==> src/rtl/axi_rd_pkg.sv <==
// Shared widths, response codes and enums for the AXI read slave.
// Pulled into every file of the block with import axi_rd_pkg::*.
package axi_rd_pkg;

    localparam int ADDR_WIDTH = 32;
    localparam int DATA_WIDTH = 32;
    localparam int LENGTH     = 8;

    localparam logic [1:0] RESP_OKAY   = 2'b00;
    localparam logic [1:0] RESP_SLVERR = 2'b10;
    localparam logic [1:0] RESP_DECERR = 2'b11;

    typedef enum logic [1:0] {
        BURST_FIXED = 2'b00,
        BURST_INCR  = 2'b01,
        BURST_WRAP  = 2'b10,
        BURST_RSVD  = 2'b11
    } burst_e;

    typedef enum logic {
        R_IDLE  = 1'b0,
        R_BURST = 1'b1
    } rstate_e;

    typedef struct packed {
        logic [DATA_WIDTH-1:0] data;
        logic [1:0]            resp;
        logic                  last;
    } beat_t;

endpackage

==> src/rtl/axi_rd_addr_gen.sv <==
// Combinational next-beat address for FIXED, INCR and WRAP bursts.
// WRAP keeps the low bits inside a (len+1)<<size byte aligned window.
module axi_rd_addr_gen
    import axi_rd_pkg::*;
(
    input  logic [ADDR_WIDTH-1:0] addr,
    input  logic [2:0]            size,
    input  logic [LENGTH-1:0]     len,
    input  logic [1:0]            burst,
    output logic [ADDR_WIDTH-1:0] next_addr
);

    logic [ADDR_WIDTH-1:0] step;
    logic [ADDR_WIDTH-1:0] incr;
    logic [ADDR_WIDTH-1:0] wrap_mask;

    assign step      = ADDR_WIDTH'(1) << size;
    assign incr      = addr + step;
    assign wrap_mask = ((ADDR_WIDTH'(len) + 32'd1) << size) - 32'd1;

    always_comb begin
        next_addr = incr;
        unique case (burst)
            BURST_FIXED: next_addr = addr;
            BURST_WRAP:  next_addr = (addr & ~wrap_mask)
                                   | (incr & wrap_mask);
            default:     next_addr = incr;
        endcase
    end

endmodule

==> src/rtl/axi_rd_slave.sv <==
// AXI4 read slave fronting a synchronous word memory, one burst at a time.
// Define AXI_RD_WRAP_EN to accept WRAP bursts; otherwise they return SLVERR.
module axi_rd_slave
    import axi_rd_pkg::*;
#(
    parameter int MEM_AW = 10
) (
    input  logic              Aclock,
    input  logic              Areset,
    input  logic [3:0]        arid,
    input  logic [31:0]       araddr,
    input  logic [7:0]        arlen,
    input  logic [2:0]        arsize,
    input  logic [1:0]        arburst,
    input  logic              arvalid,
    output logic              arready,
    output logic [3:0]        rid,
    output logic [31:0]       rdata,
    output logic [1:0]        rresp,
    output logic              rlast,
    output logic              rvalid,
    input  logic              rready,
    output logic              mem_rd_en,
    output logic [MEM_AW-1:0] mem_addr,
    input  logic [31:0]       mem_rdata
);

    rstate_e               state, state_nxt;
    logic                  alive;
    logic [3:0]            id_q;
    logic [ADDR_WIDTH-1:0] addr_q, addr_nxt;
    logic [LENGTH-1:0]     len_q;
    logic [2:0]            size_q;
    burst_e                burst_q;
    logic [LENGTH:0]       issued_q;

    logic                  infl_vld;
    logic [1:0]            infl_resp;
    logic                  infl_last;

    beat_t                 fifo_q [2];
    beat_t                 head, push_beat;
    logic                  wr_ptr, rd_ptr;
    logic [1:0]            count;

    logic                  ar_hs, r_hs, issue;
    logic                  burst_err, dec_err, beat_last;
    logic [1:0]            beat_resp;
    logic [2:0]            occ;
    logic                  unused_bits;

    assign arready = alive && (state == R_IDLE);
    assign ar_hs   = arvalid && arready;
    assign r_hs    = rvalid && rready;

    assign head   = fifo_q[rd_ptr];
    assign rvalid = (count != 2'd0);
    assign rdata  = head.data;
    assign rresp  = head.resp;
    assign rlast  = rvalid && head.last;
    assign rid    = id_q;

    always_comb begin
        burst_err = 1'b1;
        unique case (burst_q)
            BURST_FIXED, BURST_INCR:
                burst_err = (size_q > 3'd2);
`ifdef AXI_RD_WRAP_EN
            BURST_WRAP:
                burst_err = (size_q > 3'd2)
                    || !(len_q inside {8'd1, 8'd3, 8'd7, 8'd15});
`else
            BURST_WRAP:
                burst_err = 1'b1;
`endif
            default:
                burst_err = 1'b1;
        endcase
    end

    assign dec_err   = |addr_q[ADDR_WIDTH-1:MEM_AW+2];
    assign beat_resp = burst_err ? RESP_SLVERR
                     : dec_err   ? RESP_DECERR
                     :             RESP_OKAY;
    assign beat_last = (issued_q == {1'b0, len_q});

    // Slots freed by this cycle's pop may be refilled immediately.
    assign occ   = {1'b0, count} + {2'b00, infl_vld} - {2'b00, r_hs};
    assign issue = (state == R_BURST)
                && (issued_q <= {1'b0, len_q})
                && (occ < 3'd2);

    assign mem_rd_en   = issue && (beat_resp == RESP_OKAY);
    assign mem_addr    = addr_q[MEM_AW+1:2];
    assign unused_bits = ^addr_q[1:0];

    assign push_beat = {
        (infl_resp == RESP_OKAY) ? mem_rdata : 32'd0,
        infl_resp,
        infl_last
    };

    axi_rd_addr_gen u_addr_gen (
        .addr      (addr_q),
        .size      (size_q),
        .len       (len_q),
        .burst     (burst_q),
        .next_addr (addr_nxt)
    );

    always_comb begin
        state_nxt = state;
        unique case (state)
            R_IDLE:  if (ar_hs) state_nxt = R_BURST;
            R_BURST: if (r_hs && rlast) state_nxt = R_IDLE;
            default: state_nxt = R_IDLE;
        endcase
    end

    always_ff @(posedge Aclock or posedge Areset) begin
        if (Areset) begin
            state <= R_IDLE;
            alive <= 1'b0;
        end else begin
            state <= state_nxt;
            alive <= 1'b1;
        end
    end

    always_ff @(posedge Aclock or posedge Areset) begin
        if (Areset) begin
            id_q     <= '0;
            addr_q   <= '0;
            len_q    <= '0;
            size_q   <= '0;
            burst_q  <= BURST_FIXED;
            issued_q <= '0;
        end else if (ar_hs) begin
            id_q     <= arid;
            addr_q   <= araddr;
            len_q    <= arlen;
            size_q   <= arsize;
            burst_q  <= burst_e'(arburst);
            issued_q <= '0;
        end else if (issue) begin
            addr_q   <= addr_nxt;
            issued_q <= issued_q + 1'b1;
        end
    end

    // Every beat, error or not, spends one cycle in flight.
    always_ff @(posedge Aclock or posedge Areset) begin
        if (Areset) begin
            infl_vld  <= 1'b0;
            infl_resp <= RESP_OKAY;
            infl_last <= 1'b0;
            fifo_q[0] <= '0;
            fifo_q[1] <= '0;
            wr_ptr    <= 1'b0;
            rd_ptr    <= 1'b0;
            count     <= '0;
        end else begin
            infl_vld  <= issue;
            infl_resp <= beat_resp;
            infl_last <= beat_last;
            if (infl_vld) begin
                fifo_q[wr_ptr] <= push_beat;
                wr_ptr         <= ~wr_ptr;
            end
            if (r_hs) rd_ptr <= ~rd_ptr;
            count <= count + {1'b0, infl_vld} - {1'b0, r_hs};
        end
    end

endmodule

==> config.mk <==
export PLATFORM = ihp-sg13g2
export DESIGN_NAME = axi_rd_slave
export DESIGN_NICKNAME = d
export VERILOG_FILES = /design/src/rtl/axi_rd_pkg.sv /design/src/rtl/axi_rd_addr_gen.sv /design/src/rtl/axi_rd_slave.sv
export SDC_FILE = /design/constraint.sdc
export NUM_CORES = 1
export LEC_CHECK = 0
export BUFFER_PORTS_ARGS = -buffer_cell sg13g2_buf_2
export CAP_MARGIN = 25
export CORE_ASPECT_RATIO = 0.8
export CORE_MARGIN = 20
export CORE_UTILIZATION = 58
export CTS_CLUSTER_SIZE = 5
export DETAILED_ROUTE_END_ITERATION = 10
export GPL_TIMING_DRIVEN = 0
export PLACE_DENSITY_LB_ADDON = 0.25
export SLEW_MARGIN = 5
export SYNTH_ARGS = -nofsm -noshare
export SYNTH_HDL_FRONTEND = slang
export SYNTH_SLANG_ARGS = --single-unit
==> constraint.sdc <==
create_clock -name Aclock -period 3.7 [get_ports Aclock]
set_clock_uncertainty 0.2 [all_clocks]
set_input_delay 0.74 -clock Aclock [delete_from_list [all_inputs] [get_ports Aclock]]
set_output_delay 0.74 -clock Aclock [all_outputs]
set_load 0.1 [all_outputs]
[After elaboration in Yosys (flattened, before gate mapping)]
Cells that the tools add are included.
Storage, ports and cells
  register bits after elaboration: 138
Cells by class
  add/subtract/negate cells: 8
  $lt $le $gt $ge: 6
  equality and inequality tests: 4
  shift operators: 2
  mux-type cells: 18
  bitwise gates (word level): 9
  reduce and logical (&&, ||, !) cells: 17
Operators with widths (count)
  2-to-1 mux 35 bit: 4
  2-to-1 mux 32 bit: 3
  bitwise mux 70 bit: 1
  AND 32 bit: 2
  one-hot mux 32 bit (2 select lines): 1
  demux 35 bit (select 1 bit): 1
  adder 32 bit: 1
  inverter 32 bit: 1
  bitwise OR 32 bit: 1
  << shifter 1 x 3 -> 32 bit (first input constant): 1
  << shifter 32 x 3 -> 32 bit: 1
  subtractor 32 x 1 -> 32 bit (second input constant): 1
  OR reduction 20 bit: 1
  2-to-1 mux 9 bit: 2
  adder 8 x 1 -> 9 bit (second input constant): 1
  adder 9 x 1 -> 9 bit (second input constant): 1
  equality test 9 x 8 -> 1 bit: 1
  less-or-equal comparator 9 x 8 -> 1 bit: 1
  logical AND 1 bit: 9
  zero test 2 bit: 3
  greater-or-equal comparator 2 bit (second input constant): 2
  2-to-1 mux 2 bit: 2
  inverter 1 -> 2 bit: 2
  nonzero test 2 bit: 2
  other kinds (15): 19

[Longest topological paths before layout]
Gate-level depths: netlist of run 1.
  depth after elaboration: 9
  mapped depth: 14
  gate-level depth less buffers: 9

[By module]
From an unflattened synthesis of run 1, not the netlist that was laid out.
Second synthesis, totals
  cell total of the unflattened synthesis: 961
  area total of the unflattened synthesis: 14927.3 µm²
By module, submodules not included
  axi_rd_slave: instances 1, cells an instance 620, area an instance 11576.5 µm², sequential area each 6760.5 µm²
  axi_rd_addr_gen: instances 1, cells an instance 341, area an instance 3350.8 µm², sequential area each 0.0 µm²

[Worst setup path after synthesis of run 1]
Ideal clock, no wire load.
  path kind: input -> output
  start point: input rready
  end point: output mem_rd_en
  arrival time: 1.837 ns
  required time: 2.760 ns
  setup slack: 0.923 ns
  stages on the path: 8
  buffers on the path: 2
  cell sequence: nand2b_1 > a21oi_1 > o21ai_1 > nor4_1 > a21o_1 > buf_1 > buf_2 > and3_1
Between the ends
  word-level cells in the longest chain between the ends: 5
RTL lines
  from (decl): RTL line axi_rd_slave.sv:22  | input logic rready,
  logical AND 1 bit: RTL line axi_rd_slave.sv:54  | assign r_hs = rvalid && rready;
  subtractor 3 x 1 -> 3 bit: RTL line axi_rd_slave.sv:88  | assign occ = {1'b0, count} + {2'b00, infl_vld} - {2'b00, r_hs};
  < comparator 3 x 2 -> 1 bit: RTL line axi_rd_slave.sv:91  | && (occ < 3'd2);
  logical AND 1 bit: RTL line axi_rd_slave.sv:91
  named net issue: RTL line axi_rd_slave.sv:46  | logic ar_hs, r_hs, issue;
  logical AND 1 bit: RTL line axi_rd_slave.sv:93  | assign mem_rd_en = issue && (beat_resp == RESP_OKAY);
  to (decl): RTL line axi_rd_slave.sv:23  | output logic mem_rd_en,
The timed path passes the listed nets, and every way through them passes these cells.

[Worst setup path in the final report of run 1]
  start point: register len_q[0]
  end point: output mem_rd_en
Between the ends
  word-level cells in the longest chain between the ends: 4
RTL lines
  from (decl): RTL line axi_rd_slave.sv:32  | logic [LENGTH-1:0] len_q;
  from (signal assigned): RTL line axi_rd_slave.sv:141  | len_q <= arlen;
  less-or-equal comparator 9 x 8 -> 1 bit: RTL line axi_rd_slave.sv:90  | && (issued_q <= {1'b0, len_q})
  logical AND 1 bit: RTL line axi_rd_slave.sv:90
  logical AND 1 bit: RTL line axi_rd_slave.sv:91
  named net issue: RTL line axi_rd_slave.sv:46
  logical AND 1 bit: RTL line axi_rd_slave.sv:93
The timed path passes the listed nets, and every way through them passes these cells.

==> metrics.md, run 1 <==
| Metric | Value |
|---|---|
| Slew Viols, Final | `0` |
| Sequential area share after synthesis | `45.8%` |
| Synthesis-stage register bit count | `138` |
| Final min period | `3350 ps` |
| Layout Area Growth over Synthesis | `22.9%` |
| DR iter-0 viols | `575` |
| Yosys warns | `1` |
| VDD IR-drop max | `4.64 mV` |
| Top cell by count, worst path | `buf_1` |
| Power Density | `408 nW/um2` |
| Final Cycle Share | `90.6%` |
| Fmax | `298 MHz` |
| Syn Area/Cell | `15.5 um2` |
| Rel. slew slack | `83.8%` |
| CTS resizes | `0` |
| Hold_ws | `78.3 ps` |
| Critical path class | `reg -> out` |
| Max-fanout violation count | `1` |
| CP max FO | `8` |
| # diodes | `0` |
| Total power | `0.00741 W` |
| Crit path max-delay cell type | `buf_1` |
| Routed WL per cell | `28.8 um` |
| Root buf cell | `buf_8` |
| Clk pin slew, worst setup/hold paths | `20 ps` |
| Starting Density | `59.3%` |
| TritonCTS Sinks | `138` |
| Core Rows | `37` |
| Die width | `218 um` |
| Max_cap viols | `0` |
| CTS tree | `done` |
| Die area | `39900 um2` |
| CP peak stage delay | `230 ps` |
| Remaining Overflow, GRT | `0` |
| IO buf count | `136` |
| CP Cell Sequence | `buf_8 > buf_1 > buf_1 > xor2_1 > nor3_1 > and4_1 > nor2b_1 > a21o_1 > buf_1 > buf_2 > buf_1 > and3_1 > buf_2` |
| Clk buf depth | `3` |
| Failing checks | `max-fanout violations` |
| Die Ht | `183 um` |
| Setup repair bufs after CTS | `0` |
| Setup TNS Final | `0 ps` |
| Share of cells above drive strength 1 | `16.6%` |
| CP arrival | `2410 ps` |
| Residual DRC count | `0` |
| Worst r2r src | `len_q[0]` |
| Setup crit start | `len_q[0]` |
| Final Hold Fails | `0` |
| Crit path required time | `2760 ps` |
| Number of I/O pins | `137` |
| Worst-Skew Late Latency | `370 ps` |
| Antenna Nets Post-Route | `0` |
| Vias in the first global route | `7887` |
| Tapcells | `0` |
| First-pass GRT wire length | `55200 um` |
| Post-Syn Area | `14800 um2` |
| CP Capture Type | `primary output` |
| Cts hold-fix bufs | `0` |
| Crit start category | `flip-flop` |
| Final cell count without fillers | `1232` |
| Outcome | `complete, but fails checks` |
| Initial antenna violation count | `0` |
| Crit path to | `mem_rd_en` |
| Slew @ Worst Pin | `406 ps` |
| Core Util, Final | `72.9%` |
| Net Count, Synth | `1040` |
| Setup-failing EPs final | `0` |
| Inserted Clock Buffers | `49` |
| Post-synth cell types | `33` |
| Leakage power | `557 nW` |
| Mapped Cells | `955` |
| RSZ-0062 raised after global routing | `false` |
| Largest net degree at the start of global routing | `17` |
| H-tree depth | `5` |
| Hold Path Class | `reg -> reg` |
| Reg2Reg Depth | `16` |
| Dpl cells | `1173` |
| First-pass iteration count of the detailed router | `5` |
| Vias | `7912` |
| GRT Overall Usage | `11.8%` |
| Total Wirelength | `35500 um` |
| Final nets | `1309` |
| Placeable Area | `24900 um2` |
| Routability cong. | `0.537` |
| Hpwl dp | `26900 um` |
| FF-to-FF setup slack | `920 ps` |
| Vias per cell | `6.42` |
| RR Endpoint | `addr_q[30]` |
| Filler Cell Count | `1114` |
-- layout by cell type, fill, tap and decap left out, types with 23 or more instances in the layout --
cell	count
dfrbpq_1	138
buf_1	159
nand2_1	154
nor2_1	56
nor2b_1	23
mux2_1	59
inv_1	45
buf_2	145
a21oi_1	35
buf_8	38
o21ai_1	116
nand3_1	28
-- metrics by stage --
stage               setup WS, ps  area [um2]
finish                       348       18200
detailed placement           524       16600
floorplan                    196       14800
global placement            -746       16000
CTS                          330       18200
global route                 150       18200
-- flip-flops by register name (all words and copies together) (netlist names) --
| register | count |
|---|---|
| state | 1 |
| rid | 4 |
| burst_q | 2 |
| infl_last | 1 |
| len_q | 8 |
| alive | 1 |
| infl_resp | 2 |
| size_q | 3 |
| fifo_q | 70 |
| addr_q | 32 |
| wr_ptr | 1 |
| infl_vld | 1 |
| count | 2 |
| issued_q | 9 |
| rd_ptr | 1 |
-- how the worst min path moves through the flow --
| stage | slack, ps | end | start | depth (start not counted) |
|---|---|---|---|---|
| floorplan | 60 | fifo_q[38] | fifo_q[38] | 2 |
| global placement | 70 | fifo_q[63] | fifo_q[63] | 2 |
| detailed placement | 80 | fifo_q[64] | fifo_q[64] | 2 |
| CTS | 80 | fifo_q[6] | fifo_q[6] | 2 |
| global route | 90 | wr_ptr | wr_ptr | 1 |
| finish | 80 | fifo_q[61] | fifo_q[61] | 2 |
-- logic make-up (layout without fill, tap and decap cells) --
kind of cell	after synthesis	in the layout	synth area share (%)
multiplexers	61	61	7.76
other	1	1	0.0491
XOR/XNOR	31	31	3.05
flip-flops	138	138	45.8
AO/OA/AOI/OAI	202	202	13.6
AND/OR/NAND/NOR	391	391	22.9
buffers and inverters	131	408	6.87
-- layer usage --
layer   track usage, %  wire [um]  vias to the layer above
Metal1               -          -                     3940
Metal2            29.6      17900                     3671
Metal3            18.8      15900                      288
Metal4           0.211       1600                       13
Metal5               0         87                        -
-- cell usage after synthesis (all sizes together) --
cell / count / area, um2
dfrbpq: 138 / 6760
and3: 12 / 152
mux2: 59 / 1070
xnor2: 21 / 305
and2: 19 / 172
mux4: 2 / 76.2
buf: 95 / 816
nand3: 28 / 254
nand2: 154 / 1120
a21oi: 35 / 318
or4: 3 / 43.5
nor2: 56 / 406
a22oi: 19 / 206
o21ai: 116 / 1050
or3: 2 / 25.4
a21o: 15 / 191
a221oi: 17 / 247
nor2b: 23 / 209
nand3b: 6 / 76.2
xor2: 10 / 145
or2: 7 / 63.5
nor3: 22 / 200
nor4: 16 / 185
nand2b: 16 / 145
tiehi: 1 / 7.26
inv: 36 / 198
and4: 9 / 131
nand4: 18 / 196
-- final cells by class --
class	count	area [um2]	area share [%]
Buffer	95	816	4.50
Multi-Input combinational cell	685	6990	38.5
Tie cell	1	7.26	0.0400
Clock buffer	49	1500	8.28
Clock inverter	10	54.4	0.300
Sequential cell	138	6760	37.2
Inverter	36	198	1.09
Timing Repair Buffer	218	1830	10.1
-- where the power goes --
group,switching (W),internal (W)
registers,0.000171,0.00249
logic,0.00181,0.00109
clock network,0.000560,0.00129
-- worst max-delay path: cells and delay by family, from the launching register on --
family	cells	cell delay, ps
buf+inv	7	1100
simple gates	4	560
flops	1	180
xor+xnor	1	110
compound gates	1	80
(Power assumes the default switching activity.)
==> run 2, diff against run 1 <==
- BUFFER_PORTS_ARGS: -buffer_cell sg13g2_buf_2 -> default
- CORE_ASPECT_RATIO: 0.8 -> 2
- CORE_UTILIZATION: 58 -> 60
- DONT_BUFFER_PORTS: default -> 1
==> metrics.md, run 2 (synthesized netlist as in run 1, its figures left out) <==
| Metric | Value |
|---|---|
| Outcome | `complete, but fails checks` |
| Failing checks | `max-fanout violations` |
| Final nets | `1170` |
| GRT Overall Usage | `11.8%` |
| Die width | `151 um` |
| Residual DRC count | `0` |
| Slew @ Worst Pin | `995 ps` |
| Layout Area Growth over Synthesis | `14.4%` |
| # diodes | `0` |
| Vias in the first global route | `7284` |
| Tapcells | `0` |
| H-tree depth | `5` |
| Vias per cell | `7.03` |
| Seq pwr share | `37.2%` |
| RR Endpoint | `addr_q[8]` |
| Leakage power | `543 nW` |
| Number of I/O pins | `137` |
| Power Density | `434 nW/um2` |
| Hold Path Class | `reg -> reg` |
| Metal3 usage | `15.8%` |
| Fmax | `298 MHz` |
| CP Capture Type | `primary output` |
| Critical path class | `reg -> out` |
| Placeable Area | `23800 um2` |
| Worst Hold Launch | `fifo_q[58]` |
| Cts hold-fix bufs | `0` |
| Combinational share of power | `37.7%` |
| Setup-failing EPs final | `0` |
| Switching part of the total | `34.6%` |
| Final Cycle Share | `90.6%` |
| VDD IR-drop max | `3.77 mV` |
| Switch Pwr | `0.00254 W` |
| CTS tree | `done` |
| Setup repair bufs after CTS | `0` |
| Hpwl dp | `27300 um` |
| Max_cap viols | `0` |
| Root buf cell | `buf_8` |
| Starting Density | `62.1%` |
| Inserted Clock Buffers | `49` |
| Max-fanout violation count | `1` |
| Biggest regs | `fifo_q x70, addr_q x32, issued_q x9` |
| Worst-Skew Late Latency | `370 ps` |
| Hold depth | `2` |
| Share of cells above drive strength 1 | `6.31%` |
| Metal2 Use GR | `32.1%` |
| CP arrival | `2410 ps` |
| Clock power share | `25.0%` |
| Clk buf depth | `3` |
| Vias | `7680` |
| Fin area | `16900 um2` |
| Crit start category | `flip-flop` |
| Slew Viols, Final | `0` |
| Die Ht | `262 um` |
| Antenna Nets Post-Route | `0` |
| TritonCTS Sinks | `138` |
| CTS resizes | `0` |
| Core Rows | `57` |
| Most frequent cells in the layout | `156 x buf_1, 154 x nand2_1, 138 x dfrbpq_1` |
| Die area | `39500 um2` |
| RSZ-0062 raised after global routing | `false` |
| DR iter-0 viols | `708` |
| Total Wirelength | `34600 um` |
| Initial antenna violation count | `0` |
| Commonest non-fill, non-tap cell in the layout | `buf_1` |
| IO buf count | `0` |
| Remaining Overflow, GRT | `0` |
| Pint | `0.00480 W` |
| Final min period | `3350 ps` |
| Top reg by flops | `fifo_q` |
| Final Hold Fails | `0` |
| Grt peak-use layer | `Metal2` |
| Worst r2r src | `len_q[0]` |
| Hold Path Sink | `fifo_q[58]` |
| First-pass GRT wire length | `52000 um` |
| Rel. slew slack | `60.3%` |
| Clk pin slew, worst setup/hold paths | `30 ps` |
| Routed WL per cell | `31.7 um` |
| Hold_ws | `78.5 ps` |
| FF-to-FF setup slack | `1050 ps` |
| Placed inst area | `15300 um2` |
| Max reg flops | `70` |
| CP max FO | `8` |
| Crit path required time | `2760 ps` |
| First-pass iteration count of the detailed router | `5` |
| Metal4 usage | `1.09%` |
| Routability cong. | `0.530` |
| Largest net degree at the start of global routing | `17` |
| Reg2Reg Depth | `16` |
[run 2: how the worst max path moves through the flow]
stage,start,end,slack [ps]
3_5_place_dp,rready,mem_rd_en,520
4_1_cts,len_q[0],mem_rd_en,300
5_1_grt,len_q[1],mem_rd_en,120
3_3_place_gp,Areset,addr_q[26],-650
2_1_floorplan,Areset,addr_q[0],200
6_report,len_q[0],mem_rd_en,350
[run 2: routing by layer]
metal,up-vias,routed length [um],part of all wire [%]
Metal4,2,3140,9.1
Metal3,404,13400,39
Metal2,3606,18000,52
Metal1,3668,-,-
Metal5,-,3,0.0087
[run 2: cell type report]
| cell class | count | area (um2) |
|---|---|---|
| repair buffers | 79 | 573 |
| clock inverters | 10 | 54.4 |
| inverters | 36 | 198 |
| flip-flops and latches | 138 | 6760 |
| tie cells | 1 | 7.26 |
| fillers | 1095 | 6890 |
| clock buffers | 49 | 1500 |
| plain buffers | 95 | 816 |
| multi-input cells | 685 | 6990 |
[run 2: per-stage QoR]
step	instances	setup slack, ps	setup TNS, ps	total power, W	util [%]
floorplan	955	196	0	0.00473	-
global placement	955	-649	-82230	0.00528	62.1
detailed placement	1034	519	0	0.00546	64.5
CTS	1093	296	0	0.00731	71.1
global route	1093	120	0	0.00768	71.1
finish	1093	347	0	0.00734	71.1
[run 2: worst max-delay path, cell delays in order, from the launching register on]
cell      delay (ps)
dfrbpq_1         180
buf_8             80
buf_1            120
buf_1            240
nand2b_1         100
o21ai_1          140
a22oi_1           90
nand3_1           70
a21o_1           100
buf_1            140
buf_2            120
buf_1            190
and3_1           460
[run 2: power by group through the flow]
stage               clock network (W)  logic, W  registers, W
CTS                           0.00184   0.00273       0.00273
finish                        0.00184   0.00277       0.00273
floorplan                           0   0.00202       0.00270
global route                  0.00192   0.00300       0.00276
detailed placement                  0   0.00271       0.00275
global placement                    0   0.00253       0.00275
==> run 3, diff against run 2 <==
- ABC_AREA: default -> 1
==> metrics.md, run 3 <==
| Metric | Value |
|---|---|
| GRT Overall Usage | `12.5%` |
| Layout Area Growth over Synthesis | `14.5%` |
| Top reg by flops | `fifo_q` |
| CP Cell Sequence | `inv_1 > nand2_1 > and2_1 > nand2_1 > o21ai_1 > nand2_1 > and3_1 > nand2_2 > nor2_1` |
| Post-synth cell types | `35` |
| Crit path depth | `9` |
| Crit path buf inv count | `1` |
| Syn Area/Cell | `14.2 um2` |
| Die width | `150 um` |
| Core Rows | `57` |
| Crit-path leading delay family | `simple AND/OR/NAND/NOR gates` |
| Routed WL per cell | `31.4 um` |
| CTS resizes | `0` |
| RSZ-0062 raised after global routing | `false` |
| Setup crit start | `count[0]` |
| Filler Cell Count | `1160` |
| Number of I/O pins | `137` |
| Power Density | `452 nW/um2` |
| Tapcells | `0` |
| Initial antenna violation count | `0` |
| CP Capture Type | `primary output` |
| Critical path class | `reg -> out` |
| Clk pin slew, worst setup/hold paths | `30 ps` |
| Max_cap viols | `0` |
| Clk buf depth | `3` |
| CP arrival | `2460 ps` |
| Worst-Skew Late Latency | `360 ps` |
| Prevailing post-synth register cell | `dfrbpq_1` |
| Starting Density | `61.5%` |
| Cts hold-fix bufs | `0` |
| Final Cycle Share | `91.8%` |
| Net Count, Synth | `1104` |
| Post-synth top area share | `46.7%` |
| Commonest non-fill, non-tap cell in the layout | `nand2_1` |
| Hold Path Class | `reg -> reg` |
| Failing checks | `max-fanout violations` |
| Final Hold Fails | `0` |
| Crit path required time | `2760 ps` |
| CTS tree | `done` |
| Slew @ Worst Pin | `1080 ps` |
| Share of cells above drive strength 1 | `9.98%` |
| H-tree depth | `5` |
| Root buf cell | `buf_8` |
| Vias per cell | `6.87` |
| Die area | `38900 um2` |
| Routability cong. | `0.556` |
| Die Ht | `260 um` |
| Outcome | `complete, but fails checks` |
| Post-Syn Area | `14500 um2` |
| FF-to-FF setup slack | `770 ps` |
| DR iter-0 viols | `824` |
| Inserted Clock Buffers | `49` |
| IO buf count | `0` |
| Crit start category | `flip-flop` |
| Worst r2r src | `count[0]` |
| Rel. slew slack | `57.0%` |
| Setup repair bufs after CTS | `0` |
| Max-fanout violation count | `1` |
| Placeable Area | `23600 um2` |
| Synthesis-stage register bit count | `138` |
| Vias in the first global route | `7117` |
| Final min period | `3400 ps` |
| Final nets | `1229` |
| Mapped Cells | `1019` |
| Most frequent cells in the layout | `147 x nand2_1, 138 x dfrbpq_1, 128 x buf_1` |
| Remaining Overflow, GRT | `0` |
| # diodes | `0` |
| Hold_ws | `88.9 ps` |
| Hold depth | `2` |
| First-pass GRT wire length | `53200 um` |
| Residual DRC count | `0` |
| Most numerous cell in the Yosys netlist | `nand2_1` |
| First-pass iteration count of the detailed router | `4` |
| Cell taking the most area after synthesis | `dfrbpq_1` |
| Biggest regs | `fifo_q x70, addr_q x32, issued_q x9` |
| Hpwl dp | `28600 um` |
| Total power | `0.00749 W` |
| Top cell by count, worst path | `nand2_1` |
| Sequential area share after synthesis | `46.7%` |
| Setup-failing EPs final | `0` |
| Total Wirelength | `36100 um` |
| Yosys warns | `1` |
| VDD IR-drop max | `8.84 mV` |
| Antenna Nets Post-Route | `0` |
| CP peak stage delay | `700 ps` |
| Vias | `7911` |
| Setup TNS Final | `0 ps` |
| Crit path max-delay cell type | `nor2_1` |
| Largest net degree at the start of global routing | `17` |
| Fmax | `294 MHz` |
| CP max FO | `5` |
| Max reg flops | `70` |
| Leakage power | `536 nW` |
| Dominant cells by area after synthesis | `dfrbpq_1 47%, nand2_1 7.4%, o21ai_1 7.0%` |
| Slew Viols, Final | `0` |
| Core Util, Final | `70.3%` |
| TritonCTS Sinks | `138` |
| Reg2Reg Depth | `17` |
| Worst Hold Launch | `fifo_q[0]` |
| Top cells by count, synth | `147 x nand2_1, 138 x dfrbpq_1, 112 x inv_1, 112 x o21ai_1, 103 x nand3_1` |
-- run 3: cell count changes after synthesis, moves of 17 or more --
cell / delta
inv_1: +77
nand3_1: +75
mux2_1: -42
a21oi_1: +35
nand2_2: +32
buf_1: -23
nor2_1: +21
a221oi_1: -17
nor2b_1: -17
-- run 3: layer usage --
metal	track usage [%]	wire, um	vias to the layer above
Metal1	-	-	3745
Metal2	35.5	18600	3607
Metal3	14.9	12900	553
Metal4	1.63	4600	6
Metal5	0	13	-
-- run 3: metrics by stage --
stage          area [um2]  instances  setup slack, ps
2_1_floorplan       14500       1019              196
3_3_place_gp        14500       1019             -676
3_5_place_dp        15000       1093              669
4_1_cts             16600       1152              237
5_1_grt             16600       1152              136
6_report            16600       1152              303
-- run 3: kinds of logic after synthesis --
logic type | count (synthesis) | share of synthesized area [%]
AO/OA/AOI/OAI | 214 | 14.0
XOR/XNOR | 22 | 2.20
buffers and inverters | 181 | 8.50
flip-flops | 138 | 46.7
multiplexers | 17 | 2.13
other | 1 | 0.0501
AND/OR/NAND/NOR | 446 | 26.5
-- run 3: final timing paths --
kind	end
worst max-delay path	mem_rd_en
worst min-delay path	fifo_q[0]
worst max register to register	addr_q[19]
worst min register to register	fifo_q[0]
max in group asynchronous	fifo_q[12]
min in group asynchronous	fifo_q[65]
-- run 3: worst min-delay path: stages, from the launching register on --
cell	delay (ps)
dfrbpq_1	170
nand2_1	40
o21ai_1	40
-- run 3: report_power, final --
group	switching [W]	internal, W	total (W)
sequential	0.000277	0.00262	0.00290
combinational	0.00194	0.000795	0.00273
clock	0.000569	0.00129	0.00186
total	0.00278	0.00471	0.00749
-- run 3: final cells by class --
type,count,area [um2],area share (%)
plain buffers,65,582,3.51
clock buffers,49,1500,9.07
clock inverters,10,54.4,0.328
inverters,116,650,3.92
multi-input cells,699,6490,39.1
flip-flops and latches,138,6760,40.8
tie cells,1,7.26,0.0438
repair buffers,74,537,3.24
